<file path="config.mk">
export PLATFORM = ihp-sg13g2
export DESIGN_NAME = cosim_run_ctrl_flat
export DESIGN_NICKNAME = d
export VERILOG_FILES = /design/src/rtl/cosim_run_ctrl_if.sv /design/src/rtl/cosim_run_ctrl.sv /design/src/flat_wrapper.sv
export SDC_FILE = /design/constraint.sdc
export NUM_CORES = 1
export LEC_CHECK = 0
export BUFFER_PORTS_ARGS = -buffer_cell sg13g2_buf_2
export CORE_ASPECT_RATIO = 1.1
export CORE_MARGIN = 22
export CORE_UTILIZATION = 35
export CTS_CLUSTER_DIAMETER = 150
export DETAILED_ROUTE_END_ITERATION = 10
export PLACE_DENSITY = 0.63
export SLEW_MARGIN = 30
export SYNTH_ARGS = -nofsm -noshare
export SYNTH_HDL_FRONTEND = slang
export SYNTH_SLANG_ARGS = --single-unit
</file>
<file path="constraint.sdc">
create_clock -name clock -period 3.2 [get_ports clock]
set_input_delay 0.32 -clock clock [delete_from_list [all_inputs] [get_ports clock]]
set_output_delay 0.32 -clock clock [all_outputs]
set_load 0.05 [all_outputs]
</file>
<file path="src/rtl/cosim_run_ctrl_if.sv">
// Host-side bundle of the co-simulation run controller: configuration, DUT
// activity, DUT control and the finish-request handshake.
interface cosim_run_ctrl_if;
  localparam int unsigned CNT_W  = 64;
  localparam int unsigned WORD_W = 32;

  logic              cfg_valid;
  logic [CNT_W-1:0]  cfg_max_cycles;
  logic [WORD_W-1:0] cfg_watchdog;
  logic [CNT_W-1:0]  cfg_trace_start;
  logic [CNT_W-1:0]  cfg_trace_end;
  logic              cfg_ready;
  logic              retire_valid;
  logic              exit_valid;
  logic [WORD_W-1:0] exit_code;
  logic              dut_reset;
  logic              trace_en;
  logic [CNT_W-1:0]  cycle_count;
  logic              quit_valid;
  logic [1:0]        quit_cause;
  logic [WORD_W-1:0] quit_code;
  logic              quit_ready;
  logic              done;

  modport master (
    output cfg_valid, cfg_max_cycles, cfg_watchdog, cfg_trace_start, cfg_trace_end,
    output retire_valid, exit_valid, exit_code, quit_ready,
    input  cfg_ready, dut_reset, trace_en, cycle_count,
    input  quit_valid, quit_cause, quit_code, done
  );

  modport slave (
    input  cfg_valid, cfg_max_cycles, cfg_watchdog, cfg_trace_start, cfg_trace_end,
    input  retire_valid, exit_valid, exit_code, quit_ready,
    output cfg_ready, dut_reset, trace_en, cycle_count,
    output quit_valid, quit_cause, quit_code, done
  );
endinterface

</file>
<file path="src/rtl/cosim_run_ctrl.sv">
// Co-simulation run controller: holds the DUT in reset after configuration,
// runs it until exit, watchdog or cycle limit, then hands a finish request out.
module cosim_run_ctrl #(
  parameter int unsigned RESET_CYCLES = 5
) (
  input logic             clock,
  input logic             reset,
  cosim_run_ctrl_if.slave bus
);
  localparam int unsigned CNT_W  = 64;
  localparam int unsigned WORD_W = 32;
  localparam int unsigned HOLD_W = 8;

  typedef enum logic [2:0] {
    IDLE = 3'd0,
    HOLD = 3'd1,
    RUN  = 3'd2,
    QUIT = 3'd3,
    DONE = 3'd4
  } state_t;

  state_t            state;
  logic [CNT_W-1:0]  max_cycles_q;
  logic [CNT_W-1:0]  trace_start_q;
  logic [CNT_W-1:0]  trace_end_q;
  logic [WORD_W-1:0] watchdog_q;
  logic [WORD_W-1:0] idle_cnt;
  logic [HOLD_W-1:0] hold_cnt;

  logic              exit_fire;
  logic              wd_fire;
  logic              lim_fire;
  logic [CNT_W-1:0]  count_inc;
  logic [CNT_W-1:0]  trace_cnt;
  logic [WORD_W-1:0] idle_nxt;
  logic              trace_nxt;

  // Fire detection and next-cycle counter values for the RUN state
  always_comb begin
    count_inc = bus.cycle_count + CNT_W'(1);
    exit_fire = (state == RUN) && bus.exit_valid;
    wd_fire   = (state == RUN) && (watchdog_q != '0) && (idle_cnt == watchdog_q)
                && !bus.retire_valid;
    lim_fire  = (state == RUN) && (max_cycles_q != '0) && (count_inc == max_cycles_q);
    if (bus.retire_valid)
      idle_nxt = '0;
    else if (&idle_cnt)
      idle_nxt = idle_cnt;
    else
      idle_nxt = idle_cnt + WORD_W'(1);
    // trace_en is registered, so it is judged on the count the next cycle will show
    trace_cnt = (state == RUN) ? count_inc : '0;
    trace_nxt = (trace_start_q <= trace_cnt) && (trace_cnt < trace_end_q);
  end

  always_ff @(posedge clock) begin
    if (reset) begin
      state           <= IDLE;
      max_cycles_q    <= '0;
      trace_start_q   <= '0;
      trace_end_q     <= '0;
      watchdog_q      <= '0;
      idle_cnt        <= '0;
      hold_cnt        <= '0;
      bus.cfg_ready   <= 1'b1;
      bus.dut_reset   <= 1'b1;
      bus.trace_en    <= 1'b0;
      bus.cycle_count <= '0;
      bus.quit_valid  <= 1'b0;
      bus.quit_cause  <= 2'd0;
      bus.quit_code   <= '0;
      bus.done        <= 1'b0;
    end else begin
      case (state)
        IDLE: begin
          if (bus.cfg_valid) begin
            max_cycles_q    <= bus.cfg_max_cycles;
            watchdog_q      <= bus.cfg_watchdog;
            trace_start_q   <= bus.cfg_trace_start;
            trace_end_q     <= bus.cfg_trace_end;
            hold_cnt        <= '0;
            bus.cycle_count <= '0;
            bus.cfg_ready   <= 1'b0;
            state           <= HOLD;
          end
        end
        HOLD: begin
          if (hold_cnt == HOLD_W'(RESET_CYCLES - 1)) begin
            idle_cnt        <= '0;
            bus.cycle_count <= '0;
            bus.dut_reset   <= 1'b0;
            bus.trace_en    <= trace_nxt;
            state           <= RUN;
          end else begin
            hold_cnt <= hold_cnt + HOLD_W'(1);
          end
        end
        RUN: begin
          bus.cycle_count <= count_inc;
          idle_cnt        <= idle_nxt;
          if (exit_fire || wd_fire || lim_fire) begin
            bus.trace_en   <= 1'b0;
            bus.quit_valid <= 1'b1;
            state          <= QUIT;
            // exit outranks watchdog, which outranks the cycle limit
            if (exit_fire) begin
              bus.quit_cause <= 2'd0;
              bus.quit_code  <= bus.exit_code;
            end else if (wd_fire) begin
              bus.quit_cause <= 2'd1;
              bus.quit_code  <= bus.cycle_count[WORD_W-1:0];
            end else begin
              bus.quit_cause <= 2'd2;
              bus.quit_code  <= bus.cycle_count[WORD_W-1:0];
            end
          end else begin
            bus.trace_en <= trace_nxt;
          end
        end
        QUIT: begin
          if (bus.quit_ready) begin
            bus.quit_valid <= 1'b0;
            bus.done       <= 1'b1;
            state          <= DONE;
          end
        end
        DONE: begin
          state <= DONE;
        end
        default: begin
          state <= IDLE;
        end
      endcase
    end
  end
endmodule

</file>
<file path="src/flat_wrapper.sv">
// flat-port wrapper written by rule: the top's interface ports become plain ports
module cosim_run_ctrl_flat 
#(
  parameter int unsigned RESET_CYCLES = 5
)
  (clock, reset, bus_cfg_valid, bus_cfg_max_cycles, bus_cfg_watchdog, bus_cfg_trace_start, bus_cfg_trace_end, bus_retire_valid, bus_exit_valid, bus_exit_code, bus_quit_ready, bus_cfg_ready, bus_dut_reset, bus_trace_en, bus_cycle_count, bus_quit_valid, bus_quit_cause, bus_quit_code, bus_done);
  cosim_run_ctrl_if bus_i ();
  input logic clock;
  input logic reset;
  input wire logic [$bits(bus_i.cfg_valid)-1:0] bus_cfg_valid;
  input wire logic [$bits(bus_i.cfg_max_cycles)-1:0] bus_cfg_max_cycles;
  input wire logic [$bits(bus_i.cfg_watchdog)-1:0] bus_cfg_watchdog;
  input wire logic [$bits(bus_i.cfg_trace_start)-1:0] bus_cfg_trace_start;
  input wire logic [$bits(bus_i.cfg_trace_end)-1:0] bus_cfg_trace_end;
  input wire logic [$bits(bus_i.retire_valid)-1:0] bus_retire_valid;
  input wire logic [$bits(bus_i.exit_valid)-1:0] bus_exit_valid;
  input wire logic [$bits(bus_i.exit_code)-1:0] bus_exit_code;
  input wire logic [$bits(bus_i.quit_ready)-1:0] bus_quit_ready;
  output wire logic [$bits(bus_i.cfg_ready)-1:0] bus_cfg_ready;
  output wire logic [$bits(bus_i.dut_reset)-1:0] bus_dut_reset;
  output wire logic [$bits(bus_i.trace_en)-1:0] bus_trace_en;
  output wire logic [$bits(bus_i.cycle_count)-1:0] bus_cycle_count;
  output wire logic [$bits(bus_i.quit_valid)-1:0] bus_quit_valid;
  output wire logic [$bits(bus_i.quit_cause)-1:0] bus_quit_cause;
  output wire logic [$bits(bus_i.quit_code)-1:0] bus_quit_code;
  output wire logic [$bits(bus_i.done)-1:0] bus_done;
  assign bus_i.cfg_valid = bus_cfg_valid;
  assign bus_i.cfg_max_cycles = bus_cfg_max_cycles;
  assign bus_i.cfg_watchdog = bus_cfg_watchdog;
  assign bus_i.cfg_trace_start = bus_cfg_trace_start;
  assign bus_i.cfg_trace_end = bus_cfg_trace_end;
  assign bus_i.retire_valid = bus_retire_valid;
  assign bus_i.exit_valid = bus_exit_valid;
  assign bus_i.exit_code = bus_exit_code;
  assign bus_i.quit_ready = bus_quit_ready;
  assign bus_cfg_ready = bus_i.cfg_ready;
  assign bus_dut_reset = bus_i.dut_reset;
  assign bus_trace_en = bus_i.trace_en;
  assign bus_cycle_count = bus_i.cycle_count;
  assign bus_quit_valid = bus_i.quit_valid;
  assign bus_quit_cause = bus_i.quit_cause;
  assign bus_quit_code = bus_i.quit_code;
  assign bus_done = bus_i.done;
  cosim_run_ctrl #(.RESET_CYCLES(RESET_CYCLES)) u_core (.clock(clock), .reset(reset), .bus(bus_i));
endmodule
</file>
==> metrics.txt, run 1 <==
# Taps=0; maximum fanout encountered on the critical timing path=8; combinational family with the most area after synthesis=simple AND/OR/NAND/NOR gates; number of max-cap violations=0; total of endpoints with negative setup slack in the final report=0; portion of netlist area occupied by mux cells=under 10%; share of post-route cells with drive strength above 1=between 10% and 20%; clk slew on worst S/H paths=~30 ps; estimated wirelength of the detail-placed design=about 120 mm; series of cell instances along the critical path=and4_1, nand4_1, buf_8, buf_1, nor4_1, buf_1, nand4_1, nand3_1, nand4_1, nor4_1, and4_1, nand4_1, o21ai_1, a21o_1, nor4_1; worst hold path type=input pin to flip-flop; final clock skew=~13 ps; mean instance size in the synthesized netlist=about 14 um2; critical path capture point type=flip-flop; minimum clock period=roughly 3000 ps; worst hold slack=just under 200 ps; relative slew slack=about three quarters; leading cell type in the layout, fill and taps excluded=sg13g2_nand2_1; xor and xnor fraction of the mapped netlist area=between 5 and 6%; Area Growth Syn to Fin=15.79%; Initial Utilization=35.35%; critical path class=flip-flop to flip-flop; leading register cell type out of synthesis=sg13g2_dfrbpq_1; sequential fraction of the synthesis area=between 30% and 40%; number of max-fanout violations in the final report=0; Num CTS Buffers=56; chip height=between 400 and 500 um; Root Buffer=sg13g2_buf_16; vias in the first global route=roughly 26000; Hold Violations, Final=0; post-placement cell area=51920 um2; 1st-pass router iterations=5; area of the core=133800 um2; via count normalized by instance count=between 6 and 7; overall die width=slightly below 400 um; most used cells in the layout excluding fill and tap cells=569 x sg13g2_nand2_1, 448 x sg13g2_a21oi_1, 385 x sg13g2_buf_2; maximum number of pins on one net before global-route repair=9; required time at the endpoint of the critical path=around 3400 ps; Slew Limit Fails=0; number of distinct library cell variants in the gate-level netlist after synthesis=36; post-route clock period utilization=between 90% and 100%; total track usage=between 10% and 20%; Tightest Pin Transition=a little under 600 ps; number of clock sinks=between 300 and 400; Diodes inserted=0; gpl congestion=a little under 0.6; Max stage delay on crit path=around 290 ps; standard-cell rows=approximately 100; Routed Metal4 length=between 8 and 9 mm; TritonCTS clock tree=done; post-layout util=40.93%; detailed-routed wire length on Metal3=63.65 mm; netlist area before placement=about 47000 um2; leakage component of the power=5132 nW; DRT Metal2 WL=approximately 65 mm; Nets=between 4000 and 5000; post-route non-filler standard cell count=between 4000 and 5000; Synth Warn #=1; top-level I/O count=approximately 370; maximum operating frequency=333.4 MHz; number of design rule violations left after detail routing=0; clk buf depth=3; overflow left after global routing=0; initial antenna violation count=1; wirelength, routed=137.4 mm; setup repair after global routing missed its margin=yes; simple-gate area share of the yosys netlist=approximately 30%; Detail Route Antenna Nets=0; Cells after DPL=4113; Compound-Gate Fraction of Synth Area=~15%; post-cts hold buffer count=0; sort of element at the start of the critical path=flip-flop; largest vdd supply drop=roughly 0.012 V; area of the die=about 170000 um2; critical path's slowest cell=sg13g2_and4_1; status=complete, no violations; number of instances in the synthesized netlist=about 3400; critical path arrival=about 3200 ps; initial DRC count=1733; number of port buffers=approximately 360; post-route cell area=approximately 55000 um2; post-detailed-route wirelength per cell=32.79 um; power per standard cell area=between 200 and 300 nW/um2; wire length of the first global-routing pass=just under 200 mm; post-synthesis register bit count=370; most frequent cell on the critical path=sg13g2_nand4_1; clock insertion delay at the later pin of the skew report=300 ps; count of vias placed by the detailed router=around 26000; number of H-tree levels=3
area by class of cell:
type                       count  area [um2]
fill                        8570       79020
tie                          370        2685
inverter                      93       506.2
clock buffer                  58        2631
multi-input combinational   2544       24530
sequential                   370       18130
timing repair buffer         754        6278
layer usage:
layer	up-vias	global-route usage, %	share of wire (%)
Metal1	13090	-	-
Metal5	-	0.1025	0.55
Metal2	11820	23.87	47
Metal4	61	0.5038	6.1
Metal3	1054	17.08	46
worst max-delay path: cells and delay by family (launching register included):
family / cells / cell delay (ps)
AOI/OAI and AO/OA: 2 / 220
buffers and inverters: 3 / 560
DFF: 1 / 220
and+or+nand+nor: 10 / 1890
cells in the mapped netlist (all sizes together) (31+ instances only):
cell type  number  area [um2]
nand2         571        4148
a21oi         449        4079
buf           433        4166
dfrbpq        370       18130
nor2          251        1833
o21ai         165        1497
xnor2         122        1771
nand3         116        1052
nor3          116        1292
nand4         105        1143
nor4          103        1252
and2           99       898.1
inv            93       506.2
nand2b         66       598.8
xor2           55       798.3
nor2b          50       453.6
a221oi         41       595.1
nand3b         35       444.5
a21o           33       419.1
a22oi          32       347.2
and4           31       450.0
report_power, final:
group	total (mW)	switching (mW)	internal (mW)
clock	4.10	1.46	2.64
sequential	7.44	0.437	7.01
combinational	3.14	1.99	1.14
registers in the layout (all words and copies together), names as in the netlist:
register,count
u_core.trace_start_q,64
u_core.bus.quit_cause,2
u_core.watchdog_q,32
u_core.bus.cycle_count,64
u_core.state,3
u_core.bus.quit_valid,1
u_core.bus.trace_en,1
u_core.bus.quit_code,32
u_core.hold_cnt,8
u_core.bus.dut_reset,1
u_core.trace_end_q,64
u_core.bus.cfg_ready,1
u_core.max_cycles_q,64
u_core.idle_cnt,32
u_core.bus.done,1
kinds of logic (layout without fill, tap and decap cells):
kind of cell | count (synthesis) | count (layout)
other | 1 | 370
DFF | 370 | 370
muxes | 28 | 28
buffers and inverters | 526 | 905
AOI/OAI and AO/OA | 720 | 720
xor gates and xnor gates | 177 | 177
and+or+nand+nor | 1619 | 1619
metrics by stage:
| step | TNS (ps) | power (mW) | setup slack [ps] |
|---|---|---|---|
| 2_1_floorplan | 0 | 9.411 | 519.3 |
| 3_3_place_gp | 0 | 10.59 | 123.1 |
| 3_5_place_dp | 0 | 10.62 | 82.71 |
| 4_1_cts | 0 | 14.71 | 54.28 |
| 5_1_grt | -15.00 | 15.30 | -15.00 |
| 6_report | 0 | 14.68 | 200.4 |
repair_timing:
| item | in CTS | in global routing |
|---|---|---|
| setup buffers | 0 | 18 |
| endpoints found under the setup margin | 0 | 31 |
| gates resized for setup | 0 | 10 |
| endpoints found under the hold margin | 0 | 0 |
final timing paths:
kind	start	slack, ps	endpoint	cells after the start
hold / removal	bus_cfg_trace_end[52]	200	u_core.trace_end_q[52]	3
setup / recovery	u_core.bus.cycle_count[2]	200	u_core.bus.trace_en	15
setup reg to reg	u_core.bus.cycle_count[2]	200	u_core.bus.trace_en	15
hold reg to reg	u_core.trace_end_q[30]	300	u_core.trace_end_q[30]	2
Note: power is estimated with default switching activity, not from simulation.
==> run 2, diff against run 1 <==
Clock period 3.2 ns to 3.7 ns, I/O delays scaled along.
==> run 2 against run 1 <==
  * Clock power fell by 13%
  * Die area is the same
  * Setup slack gained 51 ps
  * Fmax decreased by 13%
  * Global-route usage decreased by 0.063 points
  * Largest power group unchanged
==> metrics.txt, run 2 (synthesis results as in run 1) <==
critical path capture point type=flip-flop; required time at the endpoint of the critical path=slightly below 4000 ps; Nets=4395; Tightest Pin Transition=~840 ps; worst hold path type=input pin to flip-flop; Diodes inserted=0; series of cell instances along the critical path=buf_1, nand4_1, nor4_2, nand2_1, buf_1, nor2_2, nand2_1, xnor2_1, nor4_1, nand4_1, nor4_2, or3_1, buf_8, buf_1, nor2_1, nor3_2; Cells after DPL=between 4000 and 5000; switching share of power=between 20% and 30%; overflow left after global routing=0; critical path class=flip-flop to flip-flop; count of vias placed by the detailed router=between 20000 and 30000; clock insertion delay at the later pin of the skew report=300 ps; # Taps=0; setup repair after global routing missed its margin=no; clk slew on worst S/H paths=30 ps; post-detailed-route wirelength per cell=between 30 and 40 um; share of post-route cells with drive strength above 1=roughly an eighth; clk buf depth=3; FF+latch area=approximately 18000 um2; initial antenna violation count=0; overall die width=about 390 um; Num CTS Buffers=56; area used by multi-input combinational logic=24490 um2; post-layout util=between 40% and 50%; Switch Pwr=~3.4 mW; relative slew slack=66.66%; total power=12.71 mW; number of clock sinks=between 300 and 400; area of the die=between 150000 and 200000 um2; estimated wirelength of the detail-placed design=approximately 110 mm; most frequent cell on the critical path=sg13g2_buf_1; post-route non-filler standard cell count=between 4000 and 5000; number of max-fanout violations in the final report=0; FILL cells=approximately 8600; leakage component of the power=between 5000 and 6000 nW; area of the core=133800 um2; maximum number of pins on one net before global-route repair=9; Slew Limit Fails=0; Initial Utilization=35.35%; Routed Metal4 length=roughly 7.5 mm; power per standard cell area=234.1 nW/um2; wire length of the first global-routing pass=195.1 mm; post-route clock period utilization=between 90% and 100%; status=complete, no violations; total of endpoints with negative setup slack in the final report=0; number of H-tree levels=3; final clock skew=12.38 ps; post-CTS sizing=0; share of total power in sequential cells=between 50% and 60%; vias in the first global route=around 26000; DRT Metal2 WL=around 65 mm; chip height=about 430 um; most used cells in the layout excluding fill and tap cells=570 x sg13g2_nand2_1, 448 x sg13g2_a21oi_1, 380 x sg13g2_buf_2; TritonCTS clock tree=done; total track usage=between 10% and 20%; maximum fanout encountered on the critical timing path=8; Area Growth Syn to Fin=14.81%; number of design rule violations left after detail routing=0; Hold Violations, Final=0; relative contribution of the clock network to total power=28.0%; maximum operating frequency=roughly 290 MHz; 1st-pass router iterations=5; top-level I/O count=between 300 and 400; Top Layer Used=Metal5; Max stage delay on crit path=around 380 ps; critical path arrival=about 3600 ps; critical path's slowest cell=sg13g2_nand4_1; Detail Route Antenna Nets=0; number of max-cap violations=0; leading cell type in the layout, fill and taps excluded=sg13g2_nand2_1; largest vdd supply drop=approximately 0.0057 V; Root Buffer=sg13g2_buf_16; number of port buffers=about 360; relative contribution of combinational cells to total power=21.3%; standard-cell rows=between 100 and 150; sort of element at the start of the critical path=flip-flop; via count normalized by instance count=just over 6; worst hold slack=about 250 ps; cell internal pwr=9.325 mW; setup TNS=0 ps; detailed-routed wire length on Metal3=roughly 64 mm; gpl congestion=0.5834; minimum clock period=between 3000 and 4000 ps; wirelength, routed=roughly 140 mm; initial DRC count=around 1700
==> run 2: cell count changes in the layout (fill, tap and decap cells not counted), sizes merged <==
cell / change
inv: +1
buf: -56
==> run 2: final timing paths <==
kind	from	to	slack, ps	cells after the start
worst max-delay path	u_core.bus.cycle_count[13]	u_core.bus.quit_code[28]	250	16
worst min-delay path	bus_cfg_trace_start[6]	u_core.trace_start_q[6]	250	3
worst max register to register	u_core.bus.cycle_count[13]	u_core.bus.quit_code[28]	250	16
worst min register to register	u_core.bus.done	u_core.bus.done	290	2
==> run 2: power groups by stage <==
| stage | clock network [mW] | logic (mW) | registers, mW |
|---|---|---|---|
| final | 3.56 | 2.71 | 6.44 |
| after global routing | 3.76 | 3.00 | 6.48 |
| after CTS | 3.60 | 2.70 | 6.44 |
| after detailed placement | 0 | 2.69 | 6.48 |
| after global placement | 0 | 2.67 | 6.48 |
| after floorplan | 0 | 1.82 | 6.32 |
==> run 2: what timing repair did <==
action,CTS,global route
setup endpoints to repair,0,1
hold buffers,0,0
setup buffers,0,1
==> run 2: area by class of cell <==
| type | count | area share [%] |
|---|---|---|
| repair buffers | 698 | 10.79 |
| multi-input cells | 2544 | 45.10 |
| tie cells | 370 | 4.946 |
| clock inverters | 1 | 0.01002 |
| clock buffers | 58 | 4.845 |
| flip-flops and latches | 370 | 33.38 |
| inverters | 93 | 0.9323 |
==> run 2: worst max-delay path, delay by kind of cell (launching register included) <==
kind	cells	cell delay [ps]
flip-flops	1	180
XOR/XNOR	1	110
AND/OR/NAND/NOR	11	2330
buffers and inverters	4	670
==> run 2: per-layer routing <==
metal   GRT usage (%)  vias to the layer above
Metal5       0.002010                        -
Metal4         0.5658                       20
Metal3          17.16                      928
Metal2          23.56                    11880
Metal1              -                    12970
==> run 2: through the flow <==
stage                     setup WS [ps]  instance area (um2)
after floorplan                    1019                49970
after global placement            344.9                51650
after detailed placement          279.2                51650
after CTS                         273.8                54280
after global routing              50.53                54300
final                             251.4                54300
==> run 3, diff against run 2 <==
Settings changed: CORE_UTILIZATION 35 to 60, PLACE_DENSITY 0.63 to 0.93.
Clock period 3.7 ns to 3.9 ns, I/O delays scaled along.
==> run 3 against run 2 <==
  * Register-to-register slack better by 100 ps
  * Clock skew is 2.5 ps lower
  * Sequential cell count stayed put
  * Via count is 5.1% higher
  * Fmax is 2.7% lower
  * Hold slack better by 26 ps
  * Final cell count is 0.85% lower
  * Largest power group unchanged
==> metrics.txt, run 3 (synthesis results as in run 1) <==
status=complete, no violations; gpl congestion=0.6117; required time at the endpoint of the critical path=about 4100 ps; area of the die=approximately 110000 um2; TritonCTS clock tree=done; Max stage delay on crit path=~510 ps; critical path class=flip-flop to flip-flop; Num CTS Buffers=56; clk slew on worst S/H paths=about 30 ps; largest vdd supply drop=between 0.006 and 0.007 V; postcts setup bufs=0; number of clock sinks=370; relative slew slack=between 70% and 80%; Diodes inserted=0; setup repair after global routing missed its margin=no; # Taps=0; final clock skew=around 9.9 ps; leading cell type in the layout, fill and taps excluded=sg13g2_nand2_1; cell type group with the largest total delay on the critical path=simple AND/OR/NAND/NOR gates; chip height=about 340 um; maximum number of pins on one net before global-route repair=9; estimated wirelength of the detail-placed design=around 100 mm; post-route non-filler standard cell count=~4100; Slew Limit Fails=0; power per standard cell area=221.4 nW/um2; number of max-fanout violations in the final report=0; share of post-route cells with drive strength above 1=between 10% and 20%; minimum clock period=approximately 3500 ps; post-route clock period utilization=between 90% and 100%; worst hold path type=input pin to flip-flop; wirelength, routed=between 100 and 150 mm; overall die width=slightly above 300 um; Initial Utilization=between 60% and 70%; number of design rule violations left after detail routing=0; Root Buffer=sg13g2_buf_16; overflow left after global routing=0; post-route cell area=53930 um2; Critical path buffers and inverters=4; Detail Route Antenna Nets=0; Nets=approximately 4400; number of port buffers=~360; wire length of the first global-routing pass=between 150 and 200 mm; total of endpoints with negative setup slack in the final report=0; number of max-cap violations=0; total track usage=roughly 15%; initial antenna violation count=0; Area Growth Syn to Fin=14.03%; top-level I/O count=between 300 and 400; leakage component of the power=1792 nW; maximum operating frequency=282.1 MHz; Tightest Pin Transition=approximately 560 ps; post-placement cell area=51290 um2; Hold Violations, Final=0; most used cells in the layout excluding fill and tap cells=570 x sg13g2_nand2_1, 448 x sg13g2_a21oi_1, 370 x sg13g2_buf_2, 370 x sg13g2_dfrbpq_1, 370 x sg13g2_tiehi; clock insertion delay at the later pin of the skew report=a little under 300 ps; post-CTS sizing=0; post-detailed-route wirelength per cell=roughly 31 um; worst hold slack=273.6 ps; Cells after DPL=4041; post-cts hold buffer count=0; series of cell instances along the critical path=nand2b_1, nor2_1, buf_2, buf_1, buf_1, buf_2, nand4_1, nand3_1, nand4_1, nor4_1, and4_1, nand4_1, o21ai_1, a21o_1, nor4_1; critical path capture point type=flip-flop; number of H-tree levels=3; sort of element at the start of the critical path=flip-flop; standard-cell rows=77; most frequent cell on the critical path=sg13g2_nand4_1; via count normalized by instance count=between 6 and 7; critical path arrival=between 3000 and 4000 ps; maximum fanout encountered on the critical timing path=8; initial DRC count=approximately 2400; 1st-pass router iterations=5; clk buf depth=3; critical path's slowest cell=sg13g2_nor2_1; setup TNS=0 ps; area of the core=about 78000 um2; count of vias placed by the detailed router=approximately 27000; vias in the first global route=25360
-- run 3: cell count changes in the layout (fill, tap and decap cells not counted), sizes merged --
cell and delta:
buf -34, inv -1
-- run 3: final cells by class --
cell class / instances / area [um2]
Inverter: 93 / 506.2
Fill cell: 3729 / 23890
Sequential cell: 370 / 18130
Tie cell: 370 / 2685
Multi-Input combinational cell: 2544 / 24490
Clock buffer: 58 / 2631
Timing Repair Buffer: 664 / 5490
-- run 3: metal layers --
layer | vias up | share of wire (%) | routed length (um) | GRT usage [%]
Metal3 | 1786 | 41 | 51060 | 21.69
Metal4 | 57 | 11 | 13530 | 1.493
Metal5 | - | 0.52 | 649 | 0.09687
Metal2 | 12360 | 48 | 59950 | 38.23
Metal1 | 12900 | - | - | -
-- run 3: worst min-delay path, delay by kind of cell --
family          cells  cell delay (ps)
compound gates      1               50
buf+inv             1               60
simple gates        1               30
-- run 3: final timing paths --
kind                                    to                     from  cells after the start  slack [ps]
setup / recovery       u_core.bus.trace_en          u_core.state[1]                     15         360
hold / removal    u_core.trace_start_q[59]  bus_cfg_trace_start[59]                      3         270
setup reg to reg       u_core.bus.trace_en          u_core.state[1]                     15         360
hold reg to reg            u_core.bus.done          u_core.bus.done                      2         290
-- run 3: stage by stage --
| stage | util (%) | setup slack [ps] | total power [mW] |
|---|---|---|---|
| final | 69.30 | 355.5 | 11.94 |
| after global routing | 69.30 | 193.9 | 12.33 |
| after CTS | 69.30 | 476.0 | 11.87 |
| after detailed placement | 65.92 | 494.4 | 8.574 |
| after global placement | 65.92 | 552.5 | 8.490 |
| after floorplan | - | 1219 | 7.722 |
-- run 3: power breakdown --
group,switching (mW),internal (mW),total (mW)
clock network,1.16,2.16,3.32
logic,1.62,0.893,2.52
registers,0.352,5.75,6.10
